File: config.mk
export PLATFORM = ihp-sg13g2
export DESIGN_NAME = key_input_conditioner
export DESIGN_NICKNAME = d
export VERILOG_FILES = /design/src/rtl/key_pkg.sv /design/src/rtl/key_debounce.sv /design/src/rtl/key_input_conditioner.sv
export SDC_FILE = /design/constraint.sdc
export NUM_CORES = 1
export LEC_CHECK = 0
export ABC_AREA = 1
export BUFFER_PORTS_ARGS = -buffer_cell sg13g2_buf_2
export CORE_MARGIN = 22
export CORE_UTILIZATION = 50
export CTS_CLUSTER_DIAMETER = 30
export DETAILED_ROUTE_END_ITERATION = 8
export GPL_TIMING_DRIVEN = 0
export PLACE_DENSITY_LB_ADDON = 0.1
export SYNTH_ARGS = -nofsm -noshare
export SYNTH_HDL_FRONTEND = slang
export SYNTH_SLANG_ARGS = --single-unit
File: constraint.sdc
create_clock -name clk -period 2.5 [get_ports clk]
set_input_delay 0.5 -clock clk [delete_from_list [all_inputs] [get_ports clk]]
set_output_delay 0.5 -clock clk [all_outputs]
set_load 0.005 [all_outputs]
File: src/rtl/key_pkg.sv
// Shared constants for the pushbutton conditioner: key count and the
// bit layout of the 32-bit status word presented to the CPU.
package key_pkg;

    localparam int N_KEYS    = 4;
    localparam int PCNT_W    = 4;
    localparam int WORD_W    = 32;

    localparam int LEVEL_LSB = 0;
    localparam int FLAG_LSB  = 4;
    localparam int CNT_LSB   = 8;

    // Everything above the last press counter reads as zero.
    localparam int RSVD_LSB  = CNT_LSB + N_KEYS * PCNT_W;
    localparam int RSVD_W    = WORD_W - RSVD_LSB;

    // Bit position of a key's press counter inside the status word.
    function automatic int cnt_lsb(input int key);
        return CNT_LSB + key * PCNT_W;
    endfunction

endpackage

File: src/rtl/key_debounce.sv
// One pushbutton: two-flop synchroniser, debounce counter with stable
// pressed level, and a registered one-cycle strobe per accepted press.
module key_debounce #(
    parameter int DEBOUNCE_CYCLES = 1000000
) (
    input  logic clk,
    input  logic rst,
    input  logic key_n,
    output logic stable,
    output logic press_event,
    output logic press_pulse
);

    localparam int CW = $clog2(DEBOUNCE_CYCLES);
    localparam logic [CW-1:0] CNT_LAST = CW'(DEBOUNCE_CYCLES - 1);

    logic          sync1_q, sync1_d;
    logic          sync2_q, sync2_d;
    logic          stable_q, stable_d;
    logic [CW-1:0] cnt_q, cnt_d;
    logic          pulse_q, pulse_d;
    logic          pressed_raw;

    always_comb begin
        sync1_d     = key_n;
        sync2_d     = sync1_q;
        pressed_raw = ~sync2_q;
        stable_d    = stable_q;
        cnt_d       = cnt_q;
        press_event = 1'b0;

        // The count only advances while the synchronised level disagrees
        // with the accepted level; any agreement restarts it from zero.
        if (pressed_raw == stable_q) begin
            cnt_d = '0;
        end else if (cnt_q == CNT_LAST) begin
            stable_d    = pressed_raw;
            cnt_d       = '0;
            press_event = pressed_raw;
        end else begin
            cnt_d = cnt_q + CW'(1);
        end

        pulse_d = press_event;
    end

    always_ff @(posedge clk or posedge rst) begin
        if (rst) begin
            sync1_q  <= 1'b1;
            sync2_q  <= 1'b1;
            stable_q <= 1'b0;
            cnt_q    <= '0;
            pulse_q  <= 1'b0;
        end else begin
            sync1_q  <= sync1_d;
            sync2_q  <= sync2_d;
            stable_q <= stable_d;
            cnt_q    <= cnt_d;
            pulse_q  <= pulse_d;
        end
    end

    assign stable      = stable_q;
    assign press_pulse = pulse_q;

endmodule

File: src/rtl/key_input_conditioner.sv
// Conditions the four active-low KEY buttons into the CPU status word:
// debounced levels, acknowledgeable sticky press flags and press counters.
module key_input_conditioner
    import key_pkg::*;
#(
    parameter int DEBOUNCE_CYCLES = 1000000
) (
    input  logic              clk,
    input  logic              rst,
    input  logic [N_KEYS-1:0] key_n,
    input  logic [N_KEYS-1:0] ack,
    output logic [WORD_W-1:0] gpio_in,
    output logic [N_KEYS-1:0] press_pulse
);

    logic [N_KEYS-1:0] level;
    logic [N_KEYS-1:0] press_event;
    logic [N_KEYS-1:0] flag_q, flag_d;
    logic [PCNT_W-1:0] pcnt_q [N_KEYS];
    logic [PCNT_W-1:0] pcnt_d [N_KEYS];

    for (genvar g = 0; g < N_KEYS; g++) begin : g_key
        key_debounce #(
            .DEBOUNCE_CYCLES(DEBOUNCE_CYCLES)
        ) u_debounce (
            .clk        (clk),
            .rst        (rst),
            .key_n      (key_n[g]),
            .stable     (level[g]),
            .press_event(press_event[g]),
            .press_pulse(press_pulse[g])
        );
    end

    // A press arriving together with its ack keeps the flag set so the
    // CPU never loses a press it has not yet seen.
    always_comb begin
        flag_d = press_event | (flag_q & ~ack);
        for (int i = 0; i < N_KEYS; i++) begin
            pcnt_d[i] = press_event[i] ? pcnt_q[i] + PCNT_W'(1) : pcnt_q[i];
        end
    end

    always_ff @(posedge clk or posedge rst) begin
        if (rst) begin
            flag_q <= '0;
            for (int i = 0; i < N_KEYS; i++) begin
                pcnt_q[i] <= '0;
            end
        end else begin
            flag_q <= flag_d;
            for (int i = 0; i < N_KEYS; i++) begin
                pcnt_q[i] <= pcnt_d[i];
            end
        end
    end

    // Every field comes straight from a flop; no path from key_n or ack.
    always_comb begin
        gpio_in                         = '0;
        gpio_in[LEVEL_LSB +: N_KEYS]    = level;
        gpio_in[FLAG_LSB  +: N_KEYS]    = flag_q;
        for (int i = 0; i < N_KEYS; i++) begin
            gpio_in[cnt_lsb(i) +: PCNT_W] = pcnt_q[i];
        end
        gpio_in[RSVD_LSB +: RSVD_W]     = '0;
    end

endmodule

### After elaboration in Yosys (flattened, before gate mapping)

Cells that the tools add are included.

* register bits: 116
* output and inout bits: 36
* logic and storage cells: 72

* add/subtract/negate cells: 8
* equality and inequality tests: 8
* multiplexer cells: 16
* bitwise operators: 11
* reduce and logical (&&, ||, !) cells: 4

Operators by type and width (count)
* 2-to-1 mux 20 bit: 8
* adder 20 x 1 -> 20 bit (second input constant): 4
* equality test 20 bit (second input constant): 4
* adder 4 x 1 -> 4 bit (second input constant): 4
* 2-to-1 mux 1 bit: 8
* inverter 1 bit: 8
* AND reduction 2 bit: 4
* AND 4 bit: 1
* equality test 1 bit: 4
* inverter 4 bit: 1
* bitwise OR 4 bit: 1

### Depth between registers and ports, before layout

Gate-level depths: netlist of the first run.

* depth after elaboration: 4
* depth in mapped cells: 12
* gate-level depth less buffers: 12

### Modules after synthesis

Synthesis of the first run repeated with hierarchy kept, for this count alone.

* cell total of the unflattened synthesis: 538
* area total of the unflattened synthesis: 9284.3 µm²

Modules (own cells, without submodules)
* key_debounce: instances 4, cells an instance 115, area each 1934.2 µm², sequential area each 1175.7 µm²
* key_input_conditioner: instances 1, cells an instance 78, area each 1547.7 µm², sequential area each 979.8 µm²

### Worst setup path after synthesis of the first run

Ideal clock, no wire load.

* path kind: register to register
* from: register g_key[2].u_debounce.cnt_q[2]
* to: register g_key[2].u_debounce.cnt_q[19]
* library setup time: 0.119 ns
* arrival time: 1.459 ns
* slack: 0.922 ns
* stages on the path, launching flop included: 12
* buffers on the path: 0
* clock period less this slack: 1.578 ns
* cells stage by stage: dfrbpq_1 > inv_8 > nor3_2 > nand4_1 > nor3_2 > nand3_1 > nor3_2 > nand3_1 > nor3_2 > nand2_2 > nand2b_2 > nor2b_2

* word-level cells in the longest chain between the ends: 3
* elaborated cells between the ends (all ways): 4

Ends and longest elaborated chain
* start, declared: RTL line key_debounce.sv:20 `logic [CW-1:0] cnt_q, cnt_d;`
* start signal, assigned: RTL line key_debounce.sv:58 `cnt_q <= cnt_d;`
* adder 20 x 1 -> 20 bit or equality test 20 bit (tied branches): RTL line key_debounce.sv:41, key_debounce.sv:36
* 2-to-1 mux 20 bit *: RTL line key_debounce.sv:36 `end else if (cnt_q == CNT_LAST) begin`
* 2-to-1 mux 20 bit *: RTL line key_debounce.sv:34 `if (pressed_raw == stable_q) begin`
* net g_key[2].u_debounce.cnt_d[19]: RTL line key_debounce.sv:20

Mark *: on every way through the listed nets, which the timed path passes. The rest lies on a longest branch.
A chain may end at the register's enable or synchronous reset.

### Worst setup path in the final report of the first run

Ends and elaborated chain as after synthesis.

==> results.toml, run 1 <==
[status]
status = "finished with violations"
violations = "fanout limit"

[synthesis]
synthCells = 558
yosysSeqAreaShare_pct = 59.7
ys_seq_elements = 116
ys.warnings.count = 1
syn_area_sq_um = 9510
avgSynthCellArea_sq_um = 17.1
ys_types = 24

[floorplan]
die_x_microns = 182
dieHeight_microns = 182
start_util_pct = 50.8
rows = 36
core_sq_um = 18700
io_pins = 46
taps = 0
die_area_sq_um = 33100

[timing]
fin_skew_ps = 8.29
drv_fanout = 1
tightest_slew_ps = 285
setup_violations = 0
post-route-period-util_pct = 73.3
finalHoldViolCount = 0
fmax_mhz = 546
slew_headroom_pct = 88.7
tns_ps = 0
slew_violations = 0
rsz0062_at_grt = "no"
period_minus_slack_ps = 1830
layout_setup_ws_ps = 668

[setup_path]
crit_type = "reg -> reg"
critPathCaptureType = "register"
cp_cell_sequence = "inv_8 > nor3_2 > nand4_1 > nor3_2 > nand3_1 > nor3_2 > nand3_1 > nor3_2 > nand2_2 > nand2b_2 > nor2b_2"
cp_num_buf_inv = 1
cp_max_fo = 4
worst_path_most_repeated_cell = "nor3_2"
crit_slowest_cell = "dfrbpq_1"
cp.required_ps = 2800
arrival_ps = 2140
cp-start-kind = "register"
cp_slowest_stage_delay_ps = 250
critPathTopFamily = "simple AND/OR/NAND/NOR gates"

[global_routing]
grt_pass1_wl_microns = 23500
gr-total-overflow = 0
grt_usage_pct = 5.98
antenna_found_initial = 0
grt_pass1_vias = 4013
grt_max_degree = 17

[place]
postPlaceCellArea_sq_um = 10100
dp_hpwl_microns = 10400
gp_congestion = 0.492
dpl_worst_slack_ps = 688
port-buffer-count = 37

[drt]
drt_iter0_drc = 138
wl_microns = 14000
via_per_inst = 5.61
ant_nets = 0
routed-wl-metal3_microns = 6000
dr_wl_metal4_microns = 211
firstDrtPassIters = 4
wl_metal2_microns = 7810
via_count = 3862
wire_per_inst_microns = 20.4
drc = 0
top_layer = "Metal4"

[clock_network]
clock_latency_ps = 420
root_buffer = "buf_4"
htreeDepth = 5
cts_resized = 0
cts_buffer_depth = 3
numCtsBuffers = 49
cts_tree = "done"
cts_setup_buffers = 0
clk_pin_slew_ps = 40
clock-sinks = 116
cts_hold_buffers = 0

[cells_and_area]
area_growth_pct = 15.7
nNetsFinal = 688
seqCellArea_sq_um = 5680
diodes = 0
multi_input_area_sq_um = 3220
drive_above_1_share_pct = 18.0
n_fill_cell = 1022
postLayoutCellArea_sq_um = 11000

[power]
total_leakage_power_nw = 533
powerDensity_nw_per_um2 = 374
peakVddDrop_mv = 4.37

[job]
maxCapViolCount = 0

[hold_path]
hold_class = "in -> reg"
## cell usage in the layout (no fill, tap or decap), drive strengths merged
cell / netlist / final
nor4: 8 / 8
and2: 4 / 4
nor2: 102 / 102
mux2: 4 / 4
nand3: 22 / 22
xor2: 11 / 11
xnor2: 9 / 9
nand2b: 8 / 8
buf: 20 / 131
nor2b: 13 / 13
o21ai: 10 / 10
dfrbpq: 116 / 116
nor3: 84 / 84
nand2: 41 / 41
nand4: 21 / 21
nand3b: 1 / 1
tielo: 1 / 8
inv: 83 / 95
## final cells by class
cell class                 count  area share [%]
clock buffer                  49            7.78
timing repair buffer          62            4.70
inverter                      83            4.24
multi-input combinational    338            29.2
clock inverter                12           0.593
buffer                        20            1.32
sequential                   116            51.6
tie                            8           0.528
## cell usage after synthesis (all sizes together)
cell / number / area share, %
and2: 4 / 0.38
buf: 20 / 1.5
dfrbpq: 116 / 60
inv: 83 / 4.9
mux2: 4 / 0.76
nand2: 41 / 3.4
nand2b: 8 / 0.99
nand3: 22 / 2.1
nand3b: 1 / 0.13
nand4: 21 / 2.4
nor2: 102 / 7.8
nor2b: 13 / 1.4
nor3: 84 / 9.5
nor4: 8 / 0.92
o21ai: 10 / 0.95
tielo: 1 / 0.076
xnor2: 9 / 1.4
xor2: 11 / 1.7
## flip-flops by register name, summed over array words and instances (netlist names)
signal,cells
g_key.u_debounce.cnt_q,80
gpio_in,16
flag_q,4
g_key.u_debounce.press_pulse,4
g_key.u_debounce.stable,4
g_key.u_debounce.sync1_q,4
g_key.u_debounce.sync2_q,4
## metal layers
layer | up-vias | track usage (%)
Metal5 | - | 0
Metal4 | 0 | 0.0817
Metal3 | 40 | 9.26
Metal2 | 1693 | 15.3
Metal1 | 2129 | -
## stage by stage
step	hold WS, ps	util (%)	instances	power, mW
global route	142	58.7	688	4.25
CTS	169	58.7	688	4.14
finish	185	58.7	688	4.11
detailed placement	184	53.8	627	2.63
global placement	184	52.8	602	2.63
floorplan	184	-	565	2.60
## where the power goes
group	internal, mW	switching [mW]
sequential	2.52	0.00786
clock	0.962	0.545
combinational	0.0214	0.0507
total	3.51	0.604
## path summary, 6_finish.rpt
kind,slack [ps],cells past startpoint,endpoint,start
max,670,11,g_key[2].u_debounce.cnt_q[19],g_key[2].u_debounce.cnt_q[2]
min,180,2,g_key[2].u_debounce.sync1_q,key_n[2]
max reg2reg,670,11,g_key[2].u_debounce.cnt_q[19],g_key[2].u_debounce.cnt_q[2]
max in group asynchronous,1510,5,g_key[0].u_debounce.cnt_q[4],rst
min reg2reg,180,0,g_key[0].u_debounce.sync2_q,g_key[0].u_debounce.sync1_q
min in group asynchronous,440,3,g_key[0].u_debounce.cnt_q[8],rst
## kinds of logic after synthesis
| kind of cell | Yosys count | share of synthesized area, % |
|---|---|---|
| compound gates | 10 | 0.953 |
| xor+xnor | 20 | 3.05 |
| buf+inv | 103 | 6.41 |
| flops | 116 | 59.7 |
| mux | 4 | 0.763 |
| other cells | 1 | 0.0763 |
| simple gates | 304 | 29.0 |
Power figures use the tool's default switching activity.
==> run 2, diff against run 1 <==
- ABC_AREA: 1 -> 0
- clock period: 2.5 -> 1.65 ns (I/O delays scaled with it)
==> results.toml, run 2 <==
[global_routing]
grt_pass1_vias = 4689
grt_max_degree = 17
grt_usage_pct = 6.74
antenna_found_initial = 0
gr-total-overflow = 0
grt_pass1_wl_microns = 28900

[place]
dp_hpwl_microns = 12100
dpl_worst_slack_ps = 78.2
postPlaceCellArea_sq_um = 11200
port-buffer-count = 37
place_inst = 669
gp_congestion = 0.521

[setup_path]
crit_slowest_cell = "dfrbpq_1"
cp_slowest_stage_delay_ps = 220
cp_max_fo = 8
cp_cell_sequence = "and4_1 > buf_2 > buf_1 > nand4_1 > buf_2 > buf_4 > buf_1 > or3_1 > a221oi_1"
cp.required_ps = 1870
arrival_ps = 1770
crit_type = "reg -> reg"
cp-start-kind = "register"
critPathCaptureType = "register"

[timing]
holdWs_ps = 72.4
finalHoldViolCount = 0
tightest_slew_ps = 391
slew_headroom_pct = 84.4
tns_ps = 0
drv_fanout = 1
rsz0062_at_grt = "no"
layout_setup_ws_ps = 106
post-route-period-util_pct = 93.6
setup_violations = 0
slew_violations = 0
period_minus_slack_ps = 1540
fin_skew_ps = 6.73
fmax_mhz = 648

[drt]
via_count = 4486
drc = 0
firstDrtPassIters = 4
routed-wl-metal3_microns = 7780
wl_microns = 17300
ant_nets = 0
dr_wl_metal4_microns = 236
drt_iter0_drc = 197
via_per_inst = 6.15
wire_per_inst_microns = 23.7
wl_metal2_microns = 9250

[synthesis]
synth_top_area_cell = "dfrbpq_1"
yosysSeqAreaShare_pct = 53.7
synth-xor-area-share_pct = 10.0
ys_seq_elements = 116
synth_top_area_share_pct = 53.7
ys_types = 33
synth_compound_area_share_pct = 4.73
avgSynthCellArea_sq_um = 17.9
synth_mux_area_share_pct = 0.686
ys.warnings.count = 1
synth_comb_area_leader = "simple AND/OR/NAND/NOR gates"
syn_area_sq_um = 10600
synthFlopType = "dfrbpq_1"
synthTopCellsByCount = "dfrbpq_1, nor2_1, xnor2_1"
synth-simple-area-share_pct = 23.8
yosys-top-cells-area = "dfrbpq_1, xnor2_1, nor2_1"
synth_most_common_cell = "dfrbpq_1"
synthCells = 592

[clock_network]
root_buffer = "buf_8"
clock-sinks = 116
htreeDepth = 5
clk_pin_slew_ps = 20
cts_buffer_depth = 3
clock_latency_ps = 360
numCtsBuffers = 49
cts_tree = "done"
cts_hold_buffers = 0

[floorplan]
dieHeight_microns = 189
start_util_pct = 50.8
core_sq_um = 20800
rows = 38
die_area_sq_um = 35900
die_x_microns = 189
io_pins = 46
taps = 0

[cells_and_area]
area_growth_pct = 20.8
seqCellArea_sq_um = 5680
final_cell_mix = "dfrbpq_1, buf_1, nor2_1"
largest_reg_flops = 80
postLayoutCellArea_sq_um = 12800
diodes = 0
drive_above_1_share_pct = 15.8
n_fill_cell = 1051
nNetsFinal = 730
fin_util_pct = 61.4
multi_input_area_sq_um = 4150
stdcell_count = 730
top_register = "g_key.u_debounce.cnt_q"
final_common_cell = "dfrbpq_1"

[status]
violations = "fanout limit"
status = "finished with violations"

[hold_path]
hold_class = "in -> reg"

[power]
peakVddDrop_mv = 8.45
powerDensity_nw_per_um2 = 626
total_leakage_power_nw = 586
power_mw = 8.00

[job]
maxCapViolCount = 0
[run 2: cell types whose count changed after synthesis, sizes merged, moves of 13 or more]
| cell | previous run | this run |
|---|---|---|
| xor2 | 11 | 25 |
| buf | 20 | 61 |
| nor4 | 8 | 21 |
| inv | 83 | 33 |
| and4 | 0 | 14 |
| xnor2 | 9 | 48 |
| nor3 | 84 | 22 |
| nand4 | 21 | 35 |
| nor2 | 102 | 56 |
| nand2 | 41 | 21 |
| o21ai | 10 | 26 |
| or3 | 0 | 16 |
[run 2: worst paths after layout]
path / end / slack [ps] / from / cells past startpoint
worst max register to register: g_key[1].u_debounce.cnt_q[18] / 110 / g_key[1].u_debounce.cnt_q[0] / 9
worst min register to register: g_key[3].u_debounce.sync2_q / 190 / g_key[3].u_debounce.sync1_q / 0
max in group asynchronous: gpio_in[22] / 740 / rst / 5
worst max-delay path: g_key[1].u_debounce.cnt_q[18] / 110 / g_key[1].u_debounce.cnt_q[0] / 9
min in group asynchronous: g_key[1].u_debounce.press_pulse / 320 / rst / 3
worst min-delay path: g_key[2].u_debounce.sync1_q / 70 / key_n[2] / 2
[run 2: routing by layer]
metal | vias to the layer above | track usage, % | part of all wire, %
Metal5 | - | 0 | 0
Metal4 | 0 | 0.0624 | 1.4
Metal3 | 60 | 10.7 | 45
Metal2 | 2053 | 16.9 | 54
Metal1 | 2373 | - | -
[run 2: layout make-up]
type                    instances  share of cell area [%]
plain buffers                  61                    4.39
clock buffers                  49                    11.8
clock inverters                12                   0.511
inverters                      33                    1.42
multi-input cells             381                    32.5
flip-flops and latches        116                    44.5
tie cells                       8                   0.454
repair buffers                 70                    4.52
[run 2: what timing repair did]
action	CTS	global route
endpoints found under the setup margin	0	2
setup buffers	0	0
resized for setup	0	1
[run 2: cell families (layout without fill, tap and decap cells)]
family          after synthesis  count (layout)
other cells                   1               8
xor+xnor                     73              73
simple gates                256             256
compound gates               48              48
buf+inv                      94             225
mux                           4               4
flops                       116             116
[run 2: worst max-delay path, delay by kind of cell, from the launching register on]
family	cells	cell delay, ps
AOI/OAI and AO/OA	1	120
and+or+nand+nor	3	460
DFF	1	220
buffers and inverters	5	610
[run 2: where the power goes]
group	total (mW)	internal [mW]	switching [mW]
combinational	0.127	0.0443	0.0826
clock	4.01	2.89	1.13
sequential	3.86	3.84	0.0175
==> run 3, diff against run 2 <==
- CELL_PAD_IN_SITES_DETAIL_PLACEMENT: not set -> 0
- CELL_PAD_IN_SITES_GLOBAL_PLACEMENT: not set -> 1
- CORE_ASPECT_RATIO: not set -> 1.2
- CORE_UTILIZATION: 50 -> 44
==> results.toml, run 3 (synthesis results as in run 2) <==
[setup_path]
cp_num_buf_inv = 5
critPathTopFamily = "simple AND/OR/NAND/NOR gates"
cp_cell_sequence = "buf_8 > nand4_1 > buf_4 > buf_2 > or4_2 > buf_8 > buf_2 > or3_1 > a221oi_1"
arrival_ps = 1760
cp.required_ps = 1860
cp-start-kind = "register"
crit_slowest_cell = "or4_2"
crit_type = "reg -> reg"
cp_slowest_stage_delay_ps = 280
cp_max_fo = 8
critPathCaptureType = "register"

[clock_network]
clock-sinks = 116
root_buffer = "buf_8"
clock_latency_ps = 360
cts_buffer_depth = 3
htreeDepth = 5
numCtsBuffers = 49
cts_tree = "done"
cts_hold_buffers = 0
clk_pin_slew_ps = 20
cts_setup_buffers = 0

[floorplan]
core_sq_um = 23500
dieHeight_microns = 214
taps = 0
io_pins = 46
die_area_sq_um = 39700
rows = 44
die_x_microns = 186
start_util_pct = 45.1

[global_routing]
gr-total-overflow = 0
grt_pass1_wl_microns = 28900
grt_usage_pct = 6.22
grt_max_degree = 17
grt_pass1_vias = 4650
antenna_found_initial = 0

[cells_and_area]
area_growth_pct = 20.9
largest_reg_flops = 80
diodes = 0
final_common_cell = "dfrbpq_1"
final_cell_mix = "dfrbpq_1, buf_1, nor2_1"
n_fill_cell = 1258
postLayoutCellArea_sq_um = 12800
top_register = "g_key.u_debounce.cnt_q"
nNetsFinal = 731
drive_above_1_share_pct = 16.0

[drt]
firstDrtPassIters = 4
via_per_inst = 6.13
wire_per_inst_microns = 24.2
dr_wl_metal4_microns = 239
ant_nets = 0
via_count = 4480
drt_iter0_drc = 240
wl_microns = 17700
wl_metal2_microns = 10100
drc = 0
routed-wl-metal3_microns = 7400

[hold_path]
hold_class = "in -> reg"

[place]
postPlaceCellArea_sq_um = 11200
dp_hpwl_microns = 12600
gp_congestion = 0.499
port-buffer-count = 37

[timing]
holdWs_ps = 78.2
finalHoldViolCount = 0
fin_skew_ps = 4.85
period_minus_slack_ps = 1540
post-route-period-util_pct = 93.5
drv_fanout = 1
tightest_slew_ps = 355
slew_violations = 0
fmax_mhz = 648
tns_ps = 0
slew_headroom_pct = 85.8
rsz0062_at_grt = "no"
setup_violations = 0

[power]
peakVddDrop_mv = 15.8
total_leakage_power_nw = 754
powerDensity_nw_per_um2 = 625

[status]
violations = "fanout limit"
status = "finished with violations"

[job]
maxCapViolCount = 0
==> run 3: changes by cell type in the layout (fill, tap and decap cells not counted) <==
cell   change
buf_1      -1
buf_2      +2
==> run 3: path summary, 6_finish.rpt <==
kind	depth (start not counted)	end	slack, ps	from
min in group asynchronous	4	g_key[0].u_debounce.press_pulse	470	rst
worst max register to register	9	g_key[0].u_debounce.cnt_q[17]	110	g_key[0].u_debounce.cnt_q[0]
worst max-delay path	9	g_key[0].u_debounce.cnt_q[17]	110	g_key[0].u_debounce.cnt_q[0]
worst min-delay path	2	g_key[2].u_debounce.sync1_q	80	key_n[2]
max in group asynchronous	6	g_key[0].u_debounce.cnt_q[1]	620	rst
worst min register to register	0	g_key[0].u_debounce.sync2_q	190	g_key[0].u_debounce.sync1_q
==> run 3: stage by stage <==
stage                     setup slack, ps  power, mW  instances  util, %
final                                 106       7.99        731     54.5
after detailed placement             38.2       4.01        670     47.8
after global placement               -381       4.00        636     46.7
after global routing                 10.2       8.20        731     54.5
after floorplan                      95.3       3.97        599        -
after CTS                            29.9       8.04        731     54.5
==> run 3: timing repair <==
action,4_1_cts,5_1_grt
hold endpoints to repair,0,0
resized for setup,0,3
endpoints found under the setup margin,0,3
==> run 3: cell type report <==
cell class                 count  area (sq um)  share of cell area [%]
tie                            8          58.1                   0.454
clock buffer                  49          1500                    11.8
sequential                   116          5680                    44.4
multi-input combinational    381          4150                    32.4
clock inverter                12          65.3                   0.511
buffer                        61           561                    4.38
timing repair buffer          71           588                    4.60
inverter                      33           181                    1.42
==> run 3: metal layers <==
layer   part of all wire [%]  track usage [%]  vias up
Metal4                   1.3                0        0
Metal3                    42             9.09       57
Metal2                    57             16.6     2049
Metal1                     -                -     2374
Metal5                     0                0        -
==> run 3: report_power, final <==
group	internal, mW	total, mW	switching, mW
combinational	0.0446	0.129	0.0844
clock	2.89	4.00	1.11
sequential	3.84	3.86	0.0185
total	6.77	7.99	1.21
